### src/rtl/periph_bus_pkg.sv
// ============================================================================
// periph_bus_pkg : shared types and constants for the peripheral bus bridge
// Rev 1.0 - initial release
// ============================================================================
`default_nettype none

package periph_bus_pkg;

  typedef enum logic [1:0] {
    IDLE   = 2'd0,
    ACCESS = 2'd1,
    DONE   = 2'd2
  } state_t;

  // Peripheral window indices within the bridge region
  localparam int unsigned C_GPIO_IDX  = 0;
  localparam int unsigned C_LED_IDX   = 1;
  localparam int unsigned C_UART_IDX  = 2;
  localparam int unsigned C_TIMER_IDX = 3;

  localparam logic [31:0] C_DEFAULT_BASE_ADDR   = 32'h8000_0000;
  localparam int unsigned C_DEFAULT_SLAVE_SHIFT = 8;

  function automatic int unsigned sel_width(input int unsigned n);
    return (n <= 1) ? 1 : $clog2(n);
  endfunction

endpackage

`default_nettype wire

### src/rtl/periph_bus_bridge_if.sv
// ============================================================================
// periph_bus_bridge_if : CPU-side and peripheral-side signals of the bridge
// Rev 1.0 - initial release
// ============================================================================
`default_nettype none

interface periph_bus_bridge_if #(
  parameter int unsigned NUM_SLAVES = 4
);
  logic                       read_request_i;
  logic                       write_request_i;
  logic [31:0]                address_i;
  logic [31:0]                write_data_i;
  logic [31:0]                read_data_o;
  logic                       response_o;
  logic                       error_o;
  logic [NUM_SLAVES-1:0]      slv_read_request_o;
  logic [NUM_SLAVES-1:0]      slv_write_request_o;
  logic [31:0]                slv_address_o;
  logic [31:0]                slv_write_data_o;
  logic [NUM_SLAVES*32-1:0]   slv_read_data_i;
  logic [NUM_SLAVES-1:0]      slv_response_i;

  // Bridge view
  modport master (
    input  read_request_i, write_request_i, address_i, write_data_i,
    input  slv_read_data_i, slv_response_i,
    output read_data_o, response_o, error_o,
    output slv_read_request_o, slv_write_request_o, slv_address_o, slv_write_data_o
  );

  // Environment view (CPU plus peripherals)
  modport slave (
    output read_request_i, write_request_i, address_i, write_data_i,
    output slv_read_data_i, slv_response_i,
    input  read_data_o, response_o, error_o,
    input  slv_read_request_o, slv_write_request_o, slv_address_o, slv_write_data_o
  );
endinterface

`default_nettype wire

### src/rtl/periph_addr_decode.sv
// ============================================================================
// periph_addr_decode : combinational region hit / peripheral index decode
// Rev 1.0 - initial release
// ============================================================================
`default_nettype none

module periph_addr_decode
  import periph_bus_pkg::*;
#(
  parameter int unsigned NUM_SLAVES  = 4,
  parameter logic [31:0] BASE_ADDR   = C_DEFAULT_BASE_ADDR,
  parameter int unsigned SLAVE_SHIFT = C_DEFAULT_SLAVE_SHIFT,
  parameter int unsigned SEL_W       = sel_width(NUM_SLAVES)
) (
  input  logic [31:SLAVE_SHIFT] addr_hi,
  output logic                  valid,
  output logic [SEL_W-1:0]      idx
);

  logic w_hit;

  assign w_hit = (addr_hi[31:SLAVE_SHIFT+SEL_W] == BASE_ADDR[31:SLAVE_SHIFT+SEL_W]);
  assign idx   = addr_hi[SLAVE_SHIFT+:SEL_W];
  assign valid = w_hit && (32'(idx) < NUM_SLAVES);

endmodule

`default_nettype wire

### src/rtl/periph_bus_bridge.sv
// ============================================================================
// periph_bus_bridge : registers CPU accesses and forwards them one-hot to the
// peripheral ports. Optional ACCESS timeout enabled by BRIDGE_TIMEOUT_EN.
// Rev 1.0 - initial release
// ============================================================================
`default_nettype none

module periph_bus_bridge
  import periph_bus_pkg::*;
#(
  parameter int unsigned NUM_SLAVES     = 4,
  parameter logic [31:0] BASE_ADDR      = C_DEFAULT_BASE_ADDR,
  parameter int unsigned SLAVE_SHIFT    = C_DEFAULT_SLAVE_SHIFT,
  parameter int unsigned TIMEOUT_CYCLES = 16
) (
  input  logic                clk,
  input  logic                rst_n,
  periph_bus_bridge_if.master bus
);

  localparam int unsigned SEL_W         = sel_width(NUM_SLAVES);
  localparam logic [31:0] C_OFFSET_MASK = (32'd1 << SLAVE_SHIFT) - 32'd1;

  state_t r_state, w_next;

  logic [31:0]           r_addr, r_wdata, r_rdata;
  logic                  r_write, r_error;
  logic [SEL_W-1:0]      r_idx;
  logic                  w_valid, w_req_any, w_req_ok, w_slv_resp, w_timeout;
  logic [SEL_W-1:0]      w_idx;
  logic [NUM_SLAVES-1:0] w_onehot;

  periph_addr_decode #(
    .NUM_SLAVES  (NUM_SLAVES),
    .BASE_ADDR   (BASE_ADDR),
    .SLAVE_SHIFT (SLAVE_SHIFT),
    .SEL_W       (SEL_W)
  ) u_decode (
    .addr_hi (bus.address_i[31:SLAVE_SHIFT]),
    .valid   (w_valid),
    .idx     (w_idx)
  );

  assign w_req_any  = bus.read_request_i | bus.write_request_i;
  assign w_req_ok   = w_valid && (bus.read_request_i ^ bus.write_request_i);
  assign w_slv_resp = bus.slv_response_i[r_idx];

`ifdef BRIDGE_TIMEOUT_EN
  localparam int unsigned CNT_W = $clog2(TIMEOUT_CYCLES + 1);
  logic [CNT_W-1:0] r_count;

  // Zero on the first ACCESS cycle, so ACCESS lasts exactly TIMEOUT_CYCLES
  always_ff @(posedge clk or negedge rst_n) begin
    if (!rst_n)                r_count <= '0;
    else if (r_state == ACCESS) r_count <= r_count + 1'b1;
    else                       r_count <= '0;
  end

  assign w_timeout = (r_count == CNT_W'(TIMEOUT_CYCLES - 1));
`else
  assign w_timeout = 1'b0;
`endif

  always_ff @(posedge clk or negedge rst_n) begin
    if (!rst_n) r_state <= IDLE;
    else        r_state <= w_next;
  end

  always_comb begin
    w_next                  = r_state;
    w_onehot                = '0;
    w_onehot[r_idx]         = 1'b1;
    bus.slv_read_request_o  = '0;
    bus.slv_write_request_o = '0;
    bus.response_o          = 1'b0;
    bus.error_o             = 1'b0;
    bus.read_data_o         = '0;
    case (r_state)
      IDLE: begin
        if (w_req_any) w_next = w_req_ok ? ACCESS : DONE;
      end
      ACCESS: begin
        if (r_write) bus.slv_write_request_o = w_onehot;
        else         bus.slv_read_request_o  = w_onehot;
        if (w_slv_resp || w_timeout) w_next = DONE;
      end
      DONE: begin
        bus.response_o  = 1'b1;
        bus.error_o     = r_error;
        bus.read_data_o = r_error ? '0 : r_rdata;
        w_next          = IDLE;
      end
      default: w_next = IDLE;
    endcase
  end

  // All access fields are frozen in IDLE; later CPU changes are ignored
  always_ff @(posedge clk or negedge rst_n) begin
    if (!rst_n) begin
      r_addr  <= '0;
      r_wdata <= '0;
      r_rdata <= '0;
      r_write <= 1'b0;
      r_error <= 1'b0;
      r_idx   <= '0;
    end else begin
      case (r_state)
        IDLE: begin
          if (w_req_any) begin
            r_addr  <= bus.address_i & C_OFFSET_MASK;
            r_wdata <= bus.write_data_i;
            r_write <= bus.write_request_i;
            r_idx   <= w_idx;
            r_error <= !w_req_ok;
            r_rdata <= '0;
          end
        end
        ACCESS: begin
          if (w_slv_resp) begin
            r_rdata <= r_write ? '0 : bus.slv_read_data_i[r_idx*32 +: 32];
            r_error <= 1'b0;
          end else if (w_timeout) begin
            r_rdata <= '0;
            r_error <= 1'b1;
          end
        end
        default: ;
      endcase
    end
  end

  assign bus.slv_address_o    = r_addr;
  assign bus.slv_write_data_o = r_wdata;

endmodule

`default_nettype wire

### src/flat_wrapper.sv
// flat-port wrapper written by rule: the top's interface ports become plain ports
module periph_bus_bridge_flat import periph_bus_pkg::*;
#(
  parameter int unsigned NUM_SLAVES     = 4,
  parameter logic [31:0] BASE_ADDR      = C_DEFAULT_BASE_ADDR,
  parameter int unsigned SLAVE_SHIFT    = C_DEFAULT_SLAVE_SHIFT,
  parameter int unsigned TIMEOUT_CYCLES = 16
)
  (clk, rst_n, bus_read_request_i, bus_write_request_i, bus_address_i, bus_write_data_i, bus_slv_read_data_i, bus_slv_response_i, bus_read_data_o, bus_response_o, bus_error_o, bus_slv_read_request_o, bus_slv_write_request_o, bus_slv_address_o, bus_slv_write_data_o);
  periph_bus_bridge_if #(.NUM_SLAVES(NUM_SLAVES)) bus_i ();
  input  logic clk;
  input  logic rst_n;
  input wire logic [$bits(bus_i.read_request_i)-1:0] bus_read_request_i;
  input wire logic [$bits(bus_i.write_request_i)-1:0] bus_write_request_i;
  input wire logic [$bits(bus_i.address_i)-1:0] bus_address_i;
  input wire logic [$bits(bus_i.write_data_i)-1:0] bus_write_data_i;
  input wire logic [$bits(bus_i.slv_read_data_i)-1:0] bus_slv_read_data_i;
  input wire logic [$bits(bus_i.slv_response_i)-1:0] bus_slv_response_i;
  output wire logic [$bits(bus_i.read_data_o)-1:0] bus_read_data_o;
  output wire logic [$bits(bus_i.response_o)-1:0] bus_response_o;
  output wire logic [$bits(bus_i.error_o)-1:0] bus_error_o;
  output wire logic [$bits(bus_i.slv_read_request_o)-1:0] bus_slv_read_request_o;
  output wire logic [$bits(bus_i.slv_write_request_o)-1:0] bus_slv_write_request_o;
  output wire logic [$bits(bus_i.slv_address_o)-1:0] bus_slv_address_o;
  output wire logic [$bits(bus_i.slv_write_data_o)-1:0] bus_slv_write_data_o;
  assign bus_i.read_request_i = bus_read_request_i;
  assign bus_i.write_request_i = bus_write_request_i;
  assign bus_i.address_i = bus_address_i;
  assign bus_i.write_data_i = bus_write_data_i;
  assign bus_i.slv_read_data_i = bus_slv_read_data_i;
  assign bus_i.slv_response_i = bus_slv_response_i;
  assign bus_read_data_o = bus_i.read_data_o;
  assign bus_response_o = bus_i.response_o;
  assign bus_error_o = bus_i.error_o;
  assign bus_slv_read_request_o = bus_i.slv_read_request_o;
  assign bus_slv_write_request_o = bus_i.slv_write_request_o;
  assign bus_slv_address_o = bus_i.slv_address_o;
  assign bus_slv_write_data_o = bus_i.slv_write_data_o;
  periph_bus_bridge #(.NUM_SLAVES(NUM_SLAVES), .BASE_ADDR(BASE_ADDR), .SLAVE_SHIFT(SLAVE_SHIFT), .TIMEOUT_CYCLES(TIMEOUT_CYCLES)) u_core (.clk(clk), .rst_n(rst_n), .bus(bus_i));
endmodule
### config.mk
export PLATFORM = asap7
export DESIGN_NAME = periph_bus_bridge_flat
export DESIGN_NICKNAME = d
export VERILOG_FILES = /design/src/rtl/periph_bus_pkg.sv /design/src/rtl/periph_bus_bridge_if.sv /design/src/rtl/periph_addr_decode.sv /design/src/rtl/periph_bus_bridge.sv /design/src/flat_wrapper.sv
export SDC_FILE = /design/constraint.sdc
export NUM_CORES = 1
export LEC_CHECK = 0
export BUFFER_PORTS_ARGS = -buffer_cell BUFx4_ASAP7_75t_R
export CAP_MARGIN = 10
export CELL_PAD_IN_SITES_DETAIL_PLACEMENT = 0
export CELL_PAD_IN_SITES_GLOBAL_PLACEMENT = 1
export CORE_UTILIZATION = 38
export CORNER = TC
export DETAILED_ROUTE_END_ITERATION = 10
export PLACE_DENSITY_LB_ADDON = 0.1
export SYNTH_ARGS = -nofsm -noshare
export SYNTH_HDL_FRONTEND = slang
export SYNTH_SLANG_ARGS = --single-unit
### constraint.sdc
# times in ps, capacitances in fF
create_clock -name clk -period 690 [get_ports clk]
set_clock_uncertainty 20 [all_clocks]
set_input_delay 172.5 -clock clk [delete_from_list [all_inputs] [get_ports clk]]
set_output_delay 172.5 -clock clk [all_outputs]
set_load 0.5 [all_outputs]
# == After elaboration in Yosys (flattened, before gate mapping) ==
# Cells that the tools add are included.
# totals
ff_bits,78
in_bits,200
out_inout_bits,106
word_cells,48
# classes
magnitude_cmp,2
eq_ne,5
shifts,1
muxes,23
bitwise,2
n_reduce_logical,8
# op_table
cell,count
32-bit two-way mux,5
128-bit by 8-bit variable part select with 32-bit output,1
32-bit case mux with 2 select lines,1
"22-bit equality test, second input constant",1
4-bit two-way mux,4
1-bit two-way mux,6
2-bit two-way mux,3
"2-bit by 1-bit != test with 1-bit output, second input constant",2
2-bit case mux with 2 select lines,1
2-bit AND reduction,2
"2-bit by 3-bit less-than comparator with 1-bit output, second input constant",1
3-bit AND reduction,1
1-bit binary-select mux with 2-bit select,1
1-bit demux with 2-bit select,1
"2-bit by 1-bit equality test with 1-bit output, second input constant",1
"2-bit equality test, second input constant",1
"2-bit by 1-bit >= comparator with 1-bit output, second input constant",1
1-bit logical AND,2
2-bit zero test,1
1-bit case mux with 2 select lines,1
2-bit nonzero test,1
1-bit zero test,1
1-bit OR,1
1-bit XOR,1

# == Depth between registers and ports, before layout ==
# Gate-level depths: netlist (run 1).
# logic_depth
depth_word,6
depth_mapped,8
ltp_nobuf,5

# == Modules after synthesis ==
# Synthesis (run 1) repeated with hierarchy kept, for this count alone.
# hier_totals
cells_unflattened,583
area_unflattened_um2,74.825
# by_module_without_submodules
module,n_inst,cells_each,area_each_um2,seq_area_each_um2
periph_bus_bridge,1,573,73.848,29.568
periph_addr_decode,1,10,0.977,0.000

# == Worst setup path before layout (run 1) ==
# Ideal clock, no wire load.
# synth_timing
kind,reg-to-output
from,register u_core.r_state[0]
to,output bus_slv_read_request_o[0]
arrival_time_ps,214.9
required_time_ps,497.5
setup_slack_ps,282.6
path_stages_with_launch,5
n_path_buf,1
cell_sequence,DFFASRHQNx1 INVx1 AND3x1 BUFx2 AND3x1
# synth_via
elab_chain_len,2
# synth_lines
element,line_no,source
"start, declared",periph_bus_bridge.sv:24,"state_t r_state, w_next;"
"start signal, assigned",periph_bus_bridge.sv:66,else r_state <= w_next;
2-bit by 1-bit equality test with 1-bit output,periph_bus_bridge.sv:78,case (r_state)
4-bit two-way mux,periph_bus_bridge.sv:78,
"end, declared",flat_wrapper.sv:22,output wire logic [$bits(bus_i.slv_read_request_o)-1:0] bus_slv_read_request_o;
# No other way between the ends.

# == Worst setup path after layout (run 1) ==
# Same ends and word-level chain as after synthesis.

==> impl_metrics.json, run 1 <==
{
  "synth_seq_cells": 78,
  "period_minus_slack_ps": 571,
  "place_inst": 1032,
  "die_w_um": 16.2,
  "place_congestion": 0.565,
  "powerDensity_nw_per_um2": 3480,
  "layout.nets": 1139,
  "drive_above_1_share": 0.510,
  "viasPerCell": 6.31,
  "ys_warn_count": 1,
  "max_clock_freq_ghz": 1.75,
  "start_util": 0.385,
  "antenna_left": 0,
  "num_rows": 52,
  "routed_wl_um": 2140,
  "cts_buffers": 9,
  "clk_pin_slew_worst_paths_ps": 24,
  "syn_to_final_growth_pct": 42.6,
  "routedWlPerCell_um": 2.05,
  "post-cts-setup-buffer-count": 0,
  "synthCells": 616,
  "ios": 306,
  "nFillCells": 1082,
  "dr.pass1.iters": 4,
  "multi_input_area_um2": 38.5,
  "syn_area_per_cell_um2": 0.124,
  "tns_ps": 0,
  "endpoint_kind": "output port",
  "dp_hpwl_um": 1640,
  "setup_viol_count_final": 0,
  "htree_levels": 3,
  "finalNonFillerCells": 1047,
  "slew_viol_final": 0,
  "finalPower_mw": 0.378,
  "die_h_um": 16.2,
  "fin_util": 0.549,
  "p_leak_nw": 91.5,
  "diodes": 0,
  "ff_latch_area_um2": 29.6,
  "cts_tree": "done",
  "slew_headroom": 0.250,
  "cts_hold_buf": 0,
  "synth.distinct_cells": 24,
  "gr-total-overflow": 0,
  "syn_area_um2": 76.1,
  "ys_seq_area_frac": 0.389,
  "drtIter0Drc": 143,
  "die_area_um2": 261,
  "status": "complete, no violations",
  "ir_drop_uv": 1310,
  "clock_path_buffers": 2,
  "drc": 0,
  "place_ws_ps": 191,
  "rsz0062_at_grt": "false",
  "cts_sinks": 78,
  "port_buffers": 281,
  "ctsResizeCount": 0,
  "clk_latency_ps": 64,
  "max_cap_viol_count": 0,
  "setup_slack_ps": 119,
  "critPathKind": "reg -> out",
  "hold_violations": 0,
  "grt_max_degree": 79,
  "period_share": 0.827,
  "first_global_vias": 6655,
  "grt_pass1_wl_um": 3330,
  "cp.arrival_ps": 378,
  "final_cell_mix": "290 x BUFx4, 141 x AO21x1, 109 x AND2x2",
  "core_region_area_um2": 198,
  "vias": 6602,
  "grt.total_usage": 0.0990,
  "cts_root_buffer": "BUFx4",
  "worstMarginPinSlew_ps": 240,
  "hold_class": "reg -> reg",
  "layout_commonest_cell": "BUFx4",
  "worst-path-max-fanout": 36,
  "worst_setup_path_start_kind": "register",
  "critPathRequiredTime_ps": 498
}
-- metrics by stage --
stage               area, um2  hold WS [ps]
CTS                       109          49.4
floorplan                80.5          48.7
finish                    109          49.1
detailed placement        107          49.8
global placement          107          49.6
global route              109          50.8
-- cell type report --
| cell class | count | area share |
|---|---|---|
| flip-flops and latches | 78 | 0.272 |
| clock inverters | 2 | 0.00134 |
| multi-input cells | 413 | 0.355 |
| tie cells | 102 | 0.0411 |
| well taps | 104 | 0.0279 |
| repair buffers | 285 | 0.267 |
| inverters | 50 | 0.0204 |
| clock buffers | 13 | 0.0148 |
-- per-layer routing --
layer | part of all wire | wire, um | track usage | vias to the layer above
M7 | 0 | 0 | 0 | -
M6 | 0 | 0 | 0 | 0
M5 | 0.093 | 199 | 0.0545 | 0
M4 | 0.13 | 277 | 0.0562 | 186
M3 | 0.44 | 948 | 0.185 | 464
M2 | 0.33 | 716 | 0.195 | 3399
M1 | - | - | - | 2553
-- cell families (layout without fill, tap and decap cells) --
| kind of cell | count (synthesis) | in the layout | synth area share |
|---|---|---|---|
| XOR/XNOR | 1 | 1 | 0.00211 |
| other | 2 | 102 | 0.00115 |
| AND/OR/NAND/NOR | 200 | 200 | 0.233 |
| flip-flops | 78 | 78 | 0.389 |
| AO/OA/AOI/OAI | 212 | 212 | 0.271 |
| buffers and inverters | 123 | 350 | 0.104 |
-- registers in the layout, indices dropped and copies added (netlist names) --
| name | cells |
|---|---|
| u_core.bus.slv_address_o | 8 |
| u_core.bus.slv_write_data_o | 32 |
| u_core.r_error | 1 |
| u_core.r_idx | 2 |
| u_core.r_rdata | 32 |
| u_core.r_state | 2 |
| u_core.r_write | 1 |
-- final timing paths --
| check | from | to | slack, ps | cells after the start |
|---|---|---|---|---|
| min | u_core.bus.slv_address_o[5] | u_core.bus.slv_address_o[5] | 49 | 2 |
| max | u_core.r_state[0] | bus_slv_read_request_o[0] | 119 | 4 |
| max reg2reg | u_core.r_idx[0] | u_core.r_rdata[20] | 241 | 6 |
| min reg2reg | u_core.bus.slv_address_o[5] | u_core.bus.slv_address_o[5] | 49 | 2 |
| min in group asynchronous | rst_n | u_core.bus.slv_address_o[4] | 108 | 1 |
| max in group asynchronous | rst_n | u_core.bus.slv_write_data_o[23] | 471 | 1 |
-- critical path: stages, from the launching register on --
cell and delay (ps):
DFFASRHQNx1 83, INVx1 43, AND3x1 117, AND3x1 43, BUFx4 25
-- power breakdown --
| group | internal (mW) | switching [mW] | leakage [nW] | total [mW] |
|---|---|---|---|---|
| clock network | 0.0441 | 0.0448 | 2.22 | 0.0889 |
| logic | 0.0986 | 0.0729 | 76.9 | 0.172 |
| registers | 0.112 | 0.00509 | 12.4 | 0.117 |
| total | 0.255 | 0.123 | 91.5 | 0.378 |
-- cells in the mapped netlist --
cell / instances / area, um2
NOR2x1: 32 / 2.80
AND2x2: 109 / 9.54
AND3x1: 11 / 0.962
BUFx2: 65 / 4.74
XNOR2x2: 1 / 0.160
OA21x2: 1 / 0.102
OR3x1: 2 / 0.175
OAI22x1: 1 / 0.146
TIELOx1: 1 / 0.0437
AO21x1: 141 / 12.3
TIEHIx1: 1 / 0.0437
OA211x2: 35 / 4.08
AND2x4: 1 / 0.146
INVx1: 49 / 2.14
OR5x1: 1 / 0.117
BUFx6f: 5 / 0.729
NAND2x1: 2 / 0.175
AO32x1: 1 / 0.117
INVx3: 1 / 0.0729
AOI21x1: 33 / 3.85
OR4x1: 9 / 0.919
BUFx3: 3 / 0.262
OR2x2: 33 / 2.89
DFFASRHQNx1: 78 / 29.6
(Power assumes the default switching activity.)
==> run 2, diff against run 1 <==
Settings changed: CORE_UTILIZATION 38 to 35.
Clock period 690 ps to 578 ps, I/O delays scaled along.
==> run 2 against run 1 <==
Net effect: worst setup slack lost 72 ps; die area is 7.5% higher; first-iteration DRC count up 6.3%.
==> impl_metrics.json, run 2 (synthesized netlist as in run 1, its figures left out) <==
{
  "status": "complete, no violations",
  "layout_commonest_cell": "BUFx4",
  "routed_wl_um": 2200,
  "viasPerCell": 6.24,
  "cp.arrival_ps": 366,
  "slew_headroom": 0.279,
  "fin_util": 0.512,
  "drc": 0,
  "ios": 306,
  "cts_root_buffer": "BUFx4",
  "hold_violations": 0,
  "routed-wl-m4_um": 261,
  "holdWs_ps": 48.5,
  "cts_buffers": 9,
  "grt_max_degree": 79,
  "clock_path_buffers": 2,
  "drtIter0Drc": 152,
  "grt.total_usage": 0.0940,
  "clk_pin_slew_worst_paths_ps": 30,
  "endpoint_kind": "output port",
  "ir_drop_uv": 1380,
  "finalPower_mw": 0.450,
  "syn_to_final_growth_pct": 44.0,
  "diodes": 0,
  "post-cts-setup-buffer-count": 0,
  "worst-path-max-fanout": 11,
  "critPathKind": "reg -> out",
  "max_cap_viol_count": 0,
  "dp_hpwl_um": 1730,
  "tns_ps": 0,
  "setup_slack_ps": 47.3,
  "port_buffers": 281,
  "rsz0062_at_grt": "false",
  "core_region_area_um2": 214,
  "clk_latency_ps": 67,
  "finalNonFillerCells": 1061,
  "hold_class": "reg -> reg",
  "period_minus_slack_ps": 531,
  "ctsResizeCount": 0,
  "die_area_um2": 280,
  "slew_viol_final": 0,
  "timing.rr.end": "u_core.r_rdata[12]",
  "grt_pass1_wl_um": 3380,
  "htree_levels": 3,
  "max_clock_freq_ghz": 1.88,
  "vias": 6623,
  "antenna_left": 0,
  "place_area_um2": 108,
  "critPathRequiredTime_ps": 414,
  "rrSetupSlack_ps": 182,
  "cts_sinks": 78,
  "routedWlPerCell_um": 2.07,
  "dr.pass1.iters": 4,
  "hold_path_end": "u_core.bus.slv_write_data_o[0]",
  "p_leak_nw": 92.5,
  "setup_viol_count_final": 0,
  "place_ws_ps": 121,
  "min_from": "u_core.bus.slv_write_data_o[0]",
  "powerDensity_nw_per_um2": 4110,
  "reg2reg_depth": 5,
  "start_util": 0.355,
  "die_w_um": 16.7,
  "worst_setup_path_start_kind": "register",
  "routed-wl-m3_um": 911,
  "cts_tree": "done",
  "first_global_vias": 6542,
  "die_h_um": 16.7,
  "period_share": 0.918,
  "drive_above_1_share": 0.515,
  "place_congestion": 0.552,
  "place_inst": 1045,
  "wl_m2_um": 814,
  "timing.rr.start": "u_core.r_idx[0]",
  "worstMarginPinSlew_ps": 231,
  "num_rows": 54,
  "final_cell_mix": "290 x BUFx4, 141 x AO21x1, 109 x AND2x2",
  "layout.nets": 1148,
  "cts_hold_buf": 0,
  "gr-total-overflow": 0,
  "min_path_cells": 2,
  "design_area_um2": 110
}
[run 2: changes by cell type in the layout (fill, tap and decap cells not counted), sizes merged]
cell | previous run | this run
INV | 52 | 56
BUF | 298 | 303
CKINVDC | 0 | 1
[run 2: where the power goes]
group	leakage (nW)	total [mW]	switching (mW)	internal [mW]
Combinational	78.2	0.208	0.0881	0.120
Sequential	12.4	0.141	0.00675	0.134
Clock	1.93	0.101	0.0658	0.0355
Total	92.5	0.450	0.161	0.289
[run 2: per-layer routing]
layer	track usage	up-vias
M4	0.0508	172
M5	0.0557	2
M2	0.199	3422
M6	0	2
M1	-	2572
M7	0	-
M3	0.164	453
[run 2: area by class of cell]
class                   instances  area, um2
tie cells                     102       4.46
clock buffers                   9      0.919
clock inverters                 7      0.904
well taps                     108       3.15
repair buffers                294       29.9
inverters                      50       2.22
fillers                      1240        105
multi-input cells             413       38.5
flip-flops and latches         78       29.6
[run 2: critical path, cell delays in order (launching register included)]
cell	delay (ps)
DFFASRHQNx1	84
INVx1	43
OR3x1	76
BUFx3	52
NOR2x1	15
BUFx4	27
[run 2: worst max-delay path by stage]
stage | from | endpoint | cells after the start
2_1_floorplan | u_core.r_state[0] | bus_slv_read_request_o[0] | 4
3_3_place_gp | u_core.r_state[0] | bus_read_data_o[17] | 5
3_5_place_dp | u_core.r_state[0] | bus_read_data_o[18] | 5
4_1_cts | u_core.r_state[0] | bus_read_data_o[18] | 5
5_1_grt | u_core.r_state[0] | bus_read_data_o[17] | 5
6_report | u_core.r_state[0] | bus_read_data_o[18] | 5
